--- src/rtl/dma_pkg.sv ---
// Shared definitions for the DMA channel arbiter: FSM encoding, transfer modes
// and the default address width of the 8-entry core memory.
package dma_pkg;

  typedef enum logic [1:0] {
    ST_IDLE  = 2'd0,
    ST_ISSUE = 2'd1,
    ST_WAIT  = 2'd2
  } state_e;

  localparam logic MODE_SINGLE = 1'b0;
  localparam logic MODE_BURST  = 1'b1;

  localparam int DEFAULT_ADDR_W = 3;

endpackage

--- src/rtl/rr_arbiter.sv ---
// Combinational round-robin pick: the first requester at or after ptr,
// wrapping modulo NUM_CH. Returns both a one-hot grant and its index.
module rr_arbiter #(
  parameter int NUM_CH = 4,
  parameter int IDX_W  = $clog2(NUM_CH)
) (
  input  logic [NUM_CH-1:0] req,
  input  logic [IDX_W-1:0]  ptr,
  output logic [NUM_CH-1:0] gnt,
  output logic [IDX_W-1:0]  idx
);

  logic             found;
  logic [IDX_W-1:0] cand_idx;

  always_comb begin
    gnt      = '0;
    idx      = '0;
    found    = 1'b0;
    cand_idx = '0;
    for (int off = 0; off < NUM_CH; off++) begin
      cand_idx = IDX_W'((int'(ptr) + off) % NUM_CH);
      if (!found && req[cand_idx]) begin
        found         = 1'b1;
        gnt[cand_idx] = 1'b1;
        idx           = cand_idx;
      end
    end
  end

endmodule

--- src/rtl/dma_channel_arbiter.sv ---
// Shares one DMA core among NUM_CH channels: round-robin grant, one-cycle
// start pulse, then waits for the core's done edge or a timeout.
module dma_channel_arbiter
  import dma_pkg::*;
#(
  parameter int NUM_CH  = 4,
  parameter int ADDR_W  = DEFAULT_ADDR_W,
  parameter int TMO_CYC = 64,
  localparam int IDX_W  = $clog2(NUM_CH),
  localparam int CNT_W  = $clog2(TMO_CYC + 1)
) (
  input  logic                     clk,
  input  logic                     rst,
  input  logic [NUM_CH-1:0]        req,
  input  logic [NUM_CH*ADDR_W-1:0] req_src,
  input  logic [NUM_CH*ADDR_W-1:0] req_dst,
  input  logic [NUM_CH-1:0]        req_mode,
  output logic [NUM_CH-1:0]        ch_ack,
  output logic [NUM_CH-1:0]        ch_done,
  output logic [NUM_CH-1:0]        ch_err,
  output logic                     dma_start,
  output logic [ADDR_W-1:0]        dma_src,
  output logic [ADDR_W-1:0]        dma_dst,
  output logic                     dma_mode,
  input  logic                     dma_done,
  output logic                     busy,
  output logic [IDX_W-1:0]         cur_ch
);

  state_e state_reg, state_next;

  logic [IDX_W-1:0]  rr_ptr_reg, rr_ptr_next;
  logic [CNT_W-1:0]  tmo_cnt_reg, tmo_cnt_next;
  logic              done_q_reg;
  logic [NUM_CH-1:0] ch_ack_next, ch_done_next, ch_err_next;
  logic              dma_start_next, dma_mode_next, busy_next;
  logic [ADDR_W-1:0] dma_src_next, dma_dst_next;
  logic [IDX_W-1:0]  cur_ch_next;

  logic [ADDR_W-1:0] src_arr [NUM_CH];
  logic [ADDR_W-1:0] dst_arr [NUM_CH];
  logic [NUM_CH-1:0] win_gnt;
  logic [IDX_W-1:0]  win_idx;
  logic              done_rise, tmo_hit;

  for (genvar gi = 0; gi < NUM_CH; gi++) begin : g_unpack
    assign src_arr[gi] = req_src[gi*ADDR_W +: ADDR_W];
    assign dst_arr[gi] = req_dst[gi*ADDR_W +: ADDR_W];
  end

  rr_arbiter #(.NUM_CH(NUM_CH), .IDX_W(IDX_W)) u_rr (
    .req (req),
    .ptr (rr_ptr_reg),
    .gnt (win_gnt),
    .idx (win_idx)
  );

  // A core that already holds done high when started must not complete the transfer.
  assign done_rise = dma_done & ~done_q_reg;
  assign tmo_hit   = (tmo_cnt_reg == CNT_W'(TMO_CYC - 1));

  always_ff @(posedge clk) begin
    if (rst) state_reg <= ST_IDLE;
    else     state_reg <= state_next;
  end

  always_comb begin
    state_next = state_reg;
    case (state_reg)
      ST_IDLE:  if (|req) state_next = ST_ISSUE;
      ST_ISSUE: state_next = ST_WAIT;
      ST_WAIT:  if (done_rise || tmo_hit) state_next = ST_IDLE;
      default:  state_next = ST_IDLE;
    endcase
  end

  always_comb begin
    rr_ptr_next    = rr_ptr_reg;
    tmo_cnt_next   = tmo_cnt_reg;
    ch_ack_next    = '0;
    ch_done_next   = '0;
    ch_err_next    = '0;
    dma_start_next = 1'b0;
    dma_src_next   = dma_src;
    dma_dst_next   = dma_dst;
    dma_mode_next  = dma_mode;
    cur_ch_next    = cur_ch;
    busy_next      = (state_next != ST_IDLE);
    case (state_reg)
      ST_IDLE: begin
        if (|req) begin
          dma_src_next  = src_arr[win_idx];
          dma_dst_next  = dst_arr[win_idx];
          dma_mode_next = req_mode[win_idx];
          cur_ch_next   = win_idx;
          ch_ack_next   = win_gnt;
          rr_ptr_next   = (win_idx == IDX_W'(NUM_CH - 1)) ? '0 : win_idx + IDX_W'(1);
        end
      end
      ST_ISSUE: begin
        dma_start_next = 1'b1;
        tmo_cnt_next   = '0;
      end
      ST_WAIT: begin
        // Completion takes priority when it coincides with the timeout.
        if (done_rise)    ch_done_next = NUM_CH'(1) << cur_ch;
        else if (tmo_hit) ch_err_next  = NUM_CH'(1) << cur_ch;
        else              tmo_cnt_next = tmo_cnt_reg + CNT_W'(1);
      end
      default: ;
    endcase
  end

  always_ff @(posedge clk) begin
    if (rst) begin
      rr_ptr_reg  <= '0;
      tmo_cnt_reg <= '0;
      done_q_reg  <= 1'b0;
      ch_ack      <= '0;
      ch_done     <= '0;
      ch_err      <= '0;
      dma_start   <= 1'b0;
      dma_src     <= '0;
      dma_dst     <= '0;
      dma_mode    <= 1'b0;
      busy        <= 1'b0;
      cur_ch      <= '0;
    end else begin
      rr_ptr_reg  <= rr_ptr_next;
      tmo_cnt_reg <= tmo_cnt_next;
      done_q_reg  <= dma_done;
      ch_ack      <= ch_ack_next;
      ch_done     <= ch_done_next;
      ch_err      <= ch_err_next;
      dma_start   <= dma_start_next;
      dma_src     <= dma_src_next;
      dma_dst     <= dma_dst_next;
      dma_mode    <= dma_mode_next;
      busy        <= busy_next;
      cur_ch      <= cur_ch_next;
    end
  end

endmodule

--- config.mk ---
export PLATFORM = asap7
export DESIGN_NAME = dma_channel_arbiter
export DESIGN_NICKNAME = d
export VERILOG_FILES = /design/src/rtl/dma_pkg.sv /design/src/rtl/rr_arbiter.sv /design/src/rtl/dma_channel_arbiter.sv
export SDC_FILE = /design/constraint.sdc
export NUM_CORES = 1
export LEC_CHECK = 0
export ABC_CLOCK_PERIOD_IN_PS = 650
export BUFFER_PORTS_ARGS = -buffer_cell BUFx2_ASAP7_75t_R
export CORE_MARGIN = 2
export CORE_UTILIZATION = 55
export CORNER = WC
export DETAILED_ROUTE_END_ITERATION = 6
export PLACE_DENSITY_LB_ADDON = 0.2
export SYNTH_ARGS = -nofsm -noshare
export SYNTH_HDL_FRONTEND = slang
export SYNTH_SLANG_ARGS = --single-unit
--- constraint.sdc ---
# times in ps, capacitances in fF
create_clock -name clk -period 650 [get_ports clk]
set_input_delay 32.5 -clock clk [delete_from_list [all_inputs] [get_ports clk]]
set_output_delay 32.5 -clock clk [all_outputs]
set_load 3 [all_outputs]
==> results.sh, run 1 <==
export IMPL_outcome="completed"
export IMPL_worstSetupEndpointType="flop"
export IMPL_synth_top_area_share_pct=32.20
export IMPL_first_global_vias=2226
export IMPL_fillers=289
export IMPL_max_freq_mhz=2108
export IMPL_clock_skew_final_ps=9.265
export IMPL_powerDensity_nw_per_um2=3764
export IMPL_synthCells=240
export IMPL_final_setup_worst_slack_ps=175.6
export IMPL_final_cells=351
export IMPL_rows=27
export IMPL_setup_viol=0
export IMPL_critPathMaxFanout=16
export IMPL_cts_tree="built"
export IMPL_syn_nets=275
export IMPL_wl_per_cell_um=1.761
export IMPL_die_y_um=11.59
export IMPL_arrival_ps=531
export IMPL_rsz0062_at_grt="no"
export IMPL_tightest_slew_ps=194.0
export IMPL_synth_area_leaders="DFFHQNx1 (32%), OA31x2 (9.7%), AND2x2 (9.4%)"
export IMPL_synth_avg_cell_area_um2=0.1321
export IMPL_die_w_um=11.59
export IMPL_syn_area_um2=31.70
export IMPL_async_flop_share_pct=0
export IMPL_hpwl_um=508.3
export IMPL_cpPeakStageDelay_ps=134
export IMPL_hold_path_class="in2reg"
export IMPL_clock_sinks=35
export IMPL_drtIter0Drc=100
export IMPL_diodes=0
export IMPL_required_ps=707
export IMPL_core_um2=54.72
export IMPL_dp_cells=339
export IMPL_cts_resized=0
export IMPL_drt_vias_per_instance=6.641
export IMPL_multi_input_area_um2=18.57
export IMPL_clk_pin_slew_ps=59
export IMPL_ys_warnings_count=1
export IMPL_drt_wl_total_um=618
export IMPL_yosysTopAreaCell="DFFHQNx1"
export IMPL_regArea_um2=10.21
export IMPL_finalSetupTns_ps=0
export IMPL_dr_pass1_iters=4
export IMPL_clockRootBuffer="BUFx2"
export IMPL_hold_violations=0
export IMPL_htreeDepth=2
export IMPL_port_buffers=57
export IMPL_overflow=0
export IMPL_ys_seq_elements=35
export IMPL_clockBufferDepth=2
export IMPL_synth_common_cells="INVx1 (36), DFFHQNx1 (35), AND2x2 (34)"
export IMPL_max_slew_margin_pct=39.39
export IMPL_numCtsBuffers=5
export IMPL_total_power_mw=0.1402
export IMPL_yosysMostFrequentCell="INVx1"
export IMPL_path_class="reg2reg"
export IMPL_place_ws_ps=191.2
export IMPL_final_nets=331
export IMPL_ys_types=34
export IMPL_insertion_delay_ps=80
export IMPL_slowest_stage="DFFHQNx1"
export IMPL_cts_setup_buffers=0
export IMPL_grt_max_degree=18
export IMPL_yosysSeqAreaShare_pct=32.20
export IMPL_synth_flop_cell="DFFHQNx1"
export IMPL_finalInstanceArea_um2=37.24
export IMPL_cap_violations=0
export IMPL_drive_above_1_share_pct=50.84
export IMPL_p_leak_nw=413.9
export IMPL_ios=58
export IMPL_die_area_um2=134.4
export IMPL_vdd_ir_drop_max_mv=0.9099
export IMPL_track_usage_pct=5.571
export IMPL_start_util_pct=57.93
export IMPL_path_cells="INVx1 -> AO21x2 -> AO221x1 -> AND2x2 -> OA31x2"
export IMPL_final_max_slew_viol_count=0
export IMPL_place_congestion=0.5617
export IMPL_vias=2331
export IMPL_largest_reg_flops=7
export IMPL_grt_pass1_wl_mm=1.005
export IMPL_drc_errors=0
export IMPL_place_area_um2=36.29
export IMPL_layout_area_overhead_vs_synth_pct=17.48
export IMPL_fin_crit_sh_pct=72.98
export IMPL_startpoint_type="flop"
export IMPL_min_period_ps=474.4
export IMPL_drtAntennaViolNets=0
-- final timing paths --
| path | startpoint | end | slack, ps | cells past startpoint |
|---|---|---|---|---|
| worst max-delay path | rr_ptr_reg[1] | dma_src[1] | 176 | 5 |
| worst max register to register | rr_ptr_reg[1] | dma_src[1] | 176 | 5 |
| worst min-delay path | rst | ch_ack[1] | 4 | 4 |
| worst min register to register | cur_ch[0] | ch_err[0] | 101 | 1 |
-- critical path, delay by kind of cell (launching register included) --
family | cells | cell delay [ps]
AOI/OAI and AO/OA | 3 | 219
DFF | 1 | 134
and+or+nand+nor | 1 | 53
buffers and inverters | 1 | 42
-- power breakdown --
part / internal, mW / switching [mW]
logic: 0.0255 / 0.0266
registers: 0.0567 / 0.00374
clock network: 0.00856 / 0.0187
total: 0.0907 / 0.0490
-- routing by layer --
| metal | track usage (%) | routed length [um] |
|---|---|---|
| M4 | 2.361 | 58 |
| M7 | 0 | 0 |
| M3 | 11.49 | 303 |
| M2 | 11.02 | 225 |
| M5 | 2.153 | 31 |
| M6 | 0 | 0 |
-- stage by stage --
stage / hold slack, ps / utilization, %
3_5_place_dp: 67.79 / 66.32
5_1_grt: 0.8967 / 68.05
2_1_floorplan: 35.36 / -
6_report: 4.476 / 68.05
3_3_place_gp: 66.37 / 66.32
4_1_cts: 1.218 / 68.05
-- repair_timing --
item,4_1_cts,5_1_grt
endpoints found under the hold margin,7,0
setup endpoints to repair,0,0
hold buffers,4,0
-- layout make-up --
type	count	area share, %
Clock buffer	5	0.9789
Clock inverter	3	0.7831
Inverter	38	4.581
Multi-Input combinational cell	154	49.88
Sequential cell	35	27.41
Tap cell	54	4.229
Timing Repair Buffer	62	12.14
-- logic make-up after synthesis --
kind of cell,Yosys count,share of synthesized area (%)
AO/OA/AOI/OAI,70,34.04
XOR/XNOR,1,0.5060
buffers and inverters,51,9.200
flip-flops,35,32.20
AND/OR/NAND/NOR,83,24.06
-- cells in the final DEF, fill, tap and decap left out, types with 2 or more instances in the layout --
cell type,synthesis,routed
INVx3,1,2
NOR2x1,10,10
AO21x1,3,3
BUFx2,7,67
OA21x2,14,14
AND2x2,34,34
AOI21x1,2,2
DFFHQNx1,35,35
AO221x1,7,7
AO222x2,7,7
INVx1,36,36
NAND2x1,5,5
OAI21x1,7,7
AND3x1,22,22
AOI221x1,8,8
OR3x1,3,3
AO21x2,2,2
OA211x2,2,2
OR4x1,3,3
OA31x2,14,14
No activity file was read; power rests on OpenSTA's default activity.
==> inputs of run 2 (changes only) <==
--- a/config.mk
+++ b/config.mk
@@ -5,10 +5,10 @@
 export SDC_FILE = /design/constraint.sdc
 export NUM_CORES = 1
 export LEC_CHECK = 0
-export ABC_CLOCK_PERIOD_IN_PS = 650
+export ABC_CLOCK_PERIOD_IN_PS = 410
 export BUFFER_PORTS_ARGS = -buffer_cell BUFx2_ASAP7_75t_R
 export CORE_MARGIN = 2
-export CORE_UTILIZATION = 55
+export CORE_UTILIZATION = 49
 export CORNER = WC
 export DETAILED_ROUTE_END_ITERATION = 6
 export PLACE_DENSITY_LB_ADDON = 0.2
==> constraint.sdc (replaced) <==
# times in ps, capacitances in fF
create_clock -name clk -period 410 [get_ports clk]
set_input_delay 20.5 -clock clk [delete_from_list [all_inputs] [get_ports clk]]
set_output_delay 20.5 -clock clk [all_outputs]
set_load 3 [all_outputs]
==> run 2 against run 1 <==
Hold slack worse by 0.96 ps; clock power is 77% higher; fmax is 19% higher; setup slack worse by 160 ps; highest routed layer unchanged; clock skew is 0.87 ps lower; largest cell class unchanged; critical path depth is 1 higher; first-iteration DRC count is 22% lower; routed wire length is 8.6% higher.
==> results.sh, run 2 (synthesis gave the netlist of run 1 again) <==
export IMPL_clock_skew_final_ps=8.395
export IMPL_fin_crit_sh_pct=97.08
export IMPL_multi_input_area_um2=18.66
export IMPL_vdd_ir_drop_max_mv=1.564
export IMPL_start_util_pct=51.00
export IMPL_tightest_slew_ps=137.2
export IMPL_startpoint_type="flop"
export IMPL_regArea_um2=10.21
export IMPL_max_slew_margin_pct=57.11
export IMPL_final_max_slew_viol_count=0
export IMPL_hold_path_class="in2reg"
export IMPL_die_y_um=12.04
export IMPL_drt_vias_per_instance=6.315
export IMPL_clockRootBuffer="BUFx2"
export IMPL_core_um2=62.15
export IMPL_p_clk_share_pct=20.5
export IMPL_internal_power_mw=0.1582
export IMPL_final_cell_mix="BUFx2 (96), INVx1 (36), DFFHQNx1 (35), AND2x2 (34), AND3x1 (21)"
export IMPL_switching_share_pct=32.65
export IMPL_netSwitchingPower_mw=0.07694
export IMPL_grt_max_degree=17
export IMPL_track_usage_pct=5.559
export IMPL_worstSetupEndpointType="flop"
export IMPL_hpwl_um=536.5
export IMPL_hold_violations=0
export IMPL_fillers=329
export IMPL_seqPwrFrac_pct=40.2
export IMPL_overflow=0
export IMPL_diodes=0
export IMPL_port_buffers=57
export IMPL_clk_pin_slew_ps=53
export IMPL_first_global_vias=2293
export IMPL_final_nets=363
export IMPL_cts_setup_buffers=0
export IMPL_vias=2444
export IMPL_outcome="completed"
export IMPL_min_period_ps=398.0
export IMPL_arrival_ps=473
export IMPL_drtAntennaViolNets=0
export IMPL_path_class="reg2reg"
export IMPL_powerDensity_nw_per_um2=5885
export IMPL_wl_per_cell_um=1.734
export IMPL_dr_pass1_iters=2
export IMPL_setup_viol=0
export IMPL_required_ps=485
export IMPL_place_congestion=0.5393
export IMPL_drc_errors=0
export IMPL_layout_area_overhead_vs_synth_pct=26.31
export IMPL_critPathMaxFanout=10
export IMPL_p_leak_nw=456.6
export IMPL_total_power_mw=0.2356
export IMPL_combPwrFrac_pct=39.4
export IMPL_max_freq_mhz=2512
export IMPL_final_common_cell="BUFx2"
export IMPL_drtIter0Drc=78
export IMPL_cts_tree="built"
export IMPL_ios=58
export IMPL_htreeDepth=2
export IMPL_drive_above_1_share_pct=56.53
export IMPL_numCtsBuffers=5
export IMPL_die_w_um=12.04
export IMPL_largest_reg_flops=7
export IMPL_clock_sinks=35
export IMPL_cap_violations=0
export IMPL_rsz0062_at_grt="no"
export IMPL_clockBufferDepth=2
export IMPL_rows=29
export IMPL_grt_pass1_wl_mm=1.086
export IMPL_fin_util_pct=64.41
export IMPL_drt_wl_total_um=671
export IMPL_die_area_um2=145.0
export IMPL_insertion_delay_ps=78
-- run 2: final cells by class --
type | instances | area share [%]
Tap cell | 58 | 4.224
Sequential cell | 35 | 25.49
Clock buffer | 7 | 1.712
Clock inverter | 1 | 0.1821
Timing Repair Buffer | 94 | 17.52
Inverter | 38 | 4.261
Multi-Input combinational cell | 154 | 46.61
-- run 2: per-stage QoR --
stage	worst slack (ps)	hold WS, ps	std cells	TNS, ps	area, um2
floorplan	24.22	23.36	240	0	31.70
global placement	-7.127	56.31	362	-48.50	37.94
detailed placement	-17.33	55.34	362	-114.1	37.94
CTS	11.16	1.458	379	0	39.42
global route	1.083	0.2018	387	0	40.04
finish	11.95	3.517	387	0	40.04
-- run 2: metal layers --
metal  track usage [%]  routed length, um  vias up
M7                   0                  0        -
M6                   0                  0        0
M5               2.161                 34        0
M4               2.644                 61       36
M3               11.32                327      116
M2               10.87                248     1269
M1                   -                  -     1023
-- run 2: final timing paths --
path / start / endpoint / slack, ps / cells past startpoint
max: rr_ptr_reg[1] / dma_dst[2] / 12 / 6
min: req_dst[7] / dma_dst[1] / 4 / 3
max reg2reg: rr_ptr_reg[1] / dma_dst[2] / 12 / 6
min reg2reg: cur_ch[0] / ch_done[0] / 105 / 1
-- run 2: worst max-delay path, cell delays in order (launching register included) --
cell and delay [ps]:
DFFHQNx1 106, AND2x4 42, AO21x2 44, BUFx2 52, AO222x2 71, OA31x2 38, OA31x2 41
-- run 2: what timing repair did --
action,in CTS,in global routing
pin swaps,1,1
hold endpoints to repair,8,5
endpoints found under the setup margin,7,6
hold buffers,9,8
resized for setup,2,2
-- run 2: power groups by stage --
stage | registers (mW) | logic (mW) | clock network, mW
6_report | 0.0947 | 0.0928 | 0.0482
2_1_floorplan | 0.0968 | 0.0724 | 0
3_3_place_gp | 0.0980 | 0.0894 | 0
5_1_grt | 0.0951 | 0.0974 | 0.0512
3_5_place_dp | 0.0982 | 0.0899 | 0
4_1_cts | 0.0947 | 0.0919 | 0.0490
==> inputs of run 3 (changes only) <==
--- a/config.mk
+++ b/config.mk
@@ -7,10 +7,11 @@
 export LEC_CHECK = 0
 export ABC_CLOCK_PERIOD_IN_PS = 410
 export BUFFER_PORTS_ARGS = -buffer_cell BUFx2_ASAP7_75t_R
-export CORE_MARGIN = 2
+export CORE_MARGIN = 1.2
 export CORE_UTILIZATION = 49
 export CORNER = WC
 export DETAILED_ROUTE_END_ITERATION = 6
+export MAX_ROUTING_LAYER = M5
 export PLACE_DENSITY_LB_ADDON = 0.2
 export SYNTH_ARGS = -nofsm -noshare
 export SYNTH_HDL_FRONTEND = slang
==> run 3 against run 2 <==
Sequential power hardly changed; critical path type unchanged; fmax decreased by 0.70%; largest power group unchanged; first-iteration DRC count decreased by 67%; clock power down 9.8%.
==> results.sh, run 3 (synthesis gave the netlist of run 1 again) <==
export IMPL_p_leak_nw=457.2
export IMPL_setup_viol=0
export IMPL_port_buffers=57
export IMPL_path_class="reg2reg"
export IMPL_final_max_slew_viol_count=0
export IMPL_path_cells="BUFx3 -> AND3x1 -> AOI211x1 -> AO31x2 -> OA31x2 -> OA31x2"
export IMPL_switching_share_pct=34.80
export IMPL_clockRootBuffer="BUFx2"
export IMPL_max_slew_margin_pct=60.64
export IMPL_r2r_end="dma_src[1]"
export IMPL_powerDensity_nw_per_um2=5748
export IMPL_tightest_slew_ps=126.0
export IMPL_start_util_pct=50.65
export IMPL_drt_vias_per_instance=6.295
export IMPL_seqPwrFrac_pct=41.0
export IMPL_arrival_ps=460
export IMPL_worst_path_buf_inv=1
export IMPL_final_common_cell="BUFx2"
export IMPL_diodes=0
export IMPL_hold_slack_ps=9.236
export IMPL_worstSetupEndpointType="flop"
export IMPL_reg2reg_slack_ps=9
export IMPL_final_cells=390
export IMPL_fin_crit_sh_pct=97.77
export IMPL_worstSetupEndpoint="dma_src[1]"
export IMPL_vias=2455
export IMPL_largest_reg_flops=7
export IMPL_first_global_vias=2394
export IMPL_hp_start="req[2]"
export IMPL_netSwitchingPower_mw=0.08029
export IMPL_startpoint_type="flop"
export IMPL_dr_pass1_iters=4
export IMPL_cp_depth=6
export IMPL_p_clk_share_pct=18.8
export IMPL_die_y_um=10.44
export IMPL_outcome="completed"
export IMPL_critPathLaunch="rr_ptr_reg[1]"
export IMPL_grt_pass1_wl_mm=1.045
export IMPL_combPwrFrac_pct=40.1
export IMPL_clk_pin_slew_ps=58
export IMPL_critPathMaxFanout=8
export IMPL_hold_violations=0
export IMPL_layout_area_overhead_vs_synth_pct=26.63
export IMPL_ios=58
export IMPL_cpPeakStageDelay_ps=116
export IMPL_drt_wl_total_um=604
export IMPL_die_w_um=10.44
export IMPL_vdd_ir_drop_max_mv=1.339
export IMPL_reg2reg_depth=6
export IMPL_wl_per_cell_um=1.549
export IMPL_clock_sinks=35
export IMPL_dp_cells=359
export IMPL_final_cell_mix="BUFx2 (98), INVx1 (35), DFFHQNx1 (35), AND2x2 (34), AND3x1 (20)"
export IMPL_slowest_stage="DFFHQNx1"
export IMPL_cap_violations=0
export IMPL_drc_errors=0
export IMPL_die_area_um2=109.0
export IMPL_crit_top_cell="OA31x2"
export IMPL_r2r_start="rr_ptr_reg[1]"
export IMPL_place_congestion=0.6093
export IMPL_insertion_delay_ps=80
export IMPL_hold_depth=4
export IMPL_hold_path_class="in2reg"
export IMPL_drtIter0Drc=26
export IMPL_required_ps=469
export IMPL_clockBufferDepth=2
export IMPL_htreeDepth=2
export IMPL_clock_skew_final_ps=7.920
export IMPL_rows=29
export IMPL_track_usage_pct=9.265
export IMPL_final_setup_worst_slack_ps=9.134
export IMPL_fin_util_pct=64.14
export IMPL_numCtsBuffers=5
export IMPL_place_ws_ps=-25.24
export IMPL_cts_tree="built"
export IMPL_internal_power_mw=0.1500
export IMPL_crit_family="compound AO/OA/AOI/OAI gates"
export IMPL_core_um2=62.58
export IMPL_finalInstanceArea_um2=40.14
export IMPL_rsz0062_at_grt="yes"
export IMPL_hpwl_um=477
export IMPL_grt_max_degree=17
export IMPL_place_area_um2=37.67
export IMPL_final_nets=366
export IMPL_drtAntennaViolNets=0
export IMPL_max_freq_mhz=2495
export IMPL_drive_above_1_share_pct=57.53
export IMPL_min_period_ps=400.9
export IMPL_overflow=0
[run 3: worst min path at each step]
stage          slack (ps)   endpoint
2_1_floorplan          23  ch_ack[0]
6_report                9  ch_ack[0]
4_1_cts                 6  ch_ack[0]
5_1_grt                 3  ch_ack[0]
3_5_place_dp           55       busy
3_3_place_gp           55       busy
[run 3: layout make-up]
| class | instances | area, um2 |
|---|---|---|
| multi-input combinational | 154 | 18.68 |
| fill | 351 | 22.44 |
| timing repair buffer | 97 | 7.188 |
| clock inverter | 3 | 0.2916 |
| inverter | 38 | 1.720 |
| clock buffer | 5 | 0.3645 |
| sequential | 35 | 10.21 |
| tap | 58 | 1.691 |
[run 3: layer usage]
metal	track usage, %	vias up	wire, um
M1	-	1029	-
M2	15.67	1283	245
M3	14.01	113	290
M4	2.083	30	37
M5	2.994	0	31
M6	-	0	0
M7	-	-	0
[run 3: per-stage QoR]
stage / setup TNS [ps] / power [mW]
6_report: 0 / 0.2307
5_1_grt: -36.63 / 0.2393
4_1_cts: 0 / 0.2298
3_5_place_dp: -170.8 / 0.1861
3_3_place_gp: -98.60 / 0.1855
2_1_floorplan: 0 / 0.1692
[run 3: repair_timing]
item,CTS,global route
hold endpoints to repair,17,0
gates cloned,0,0
endpoints found under the setup margin,7,9
setup buffers,0,2
hold buffers,21,0
pin swaps,0,7
gates resized for setup,3,3
[run 3: power groups by stage]
stage	logic [mW]	clock network (mW)	registers [mW]
after detailed placement	0.0880	0	0.0981
after floorplan	0.0724	0	0.0968
after global placement	0.0876	0	0.0979
after global routing	0.0975	0.0465	0.0952
final	0.0926	0.0435	0.0946
after CTS	0.0915	0.0437	0.0946
[run 3: worst register-to-register path: cells and delay by family (launching register included)]
family,cells,stage delay [ps]
AOI/OAI and AO/OA,4,185
DFF,1,116
buffers and inverters,1,50
and+or+nand+nor,1,29
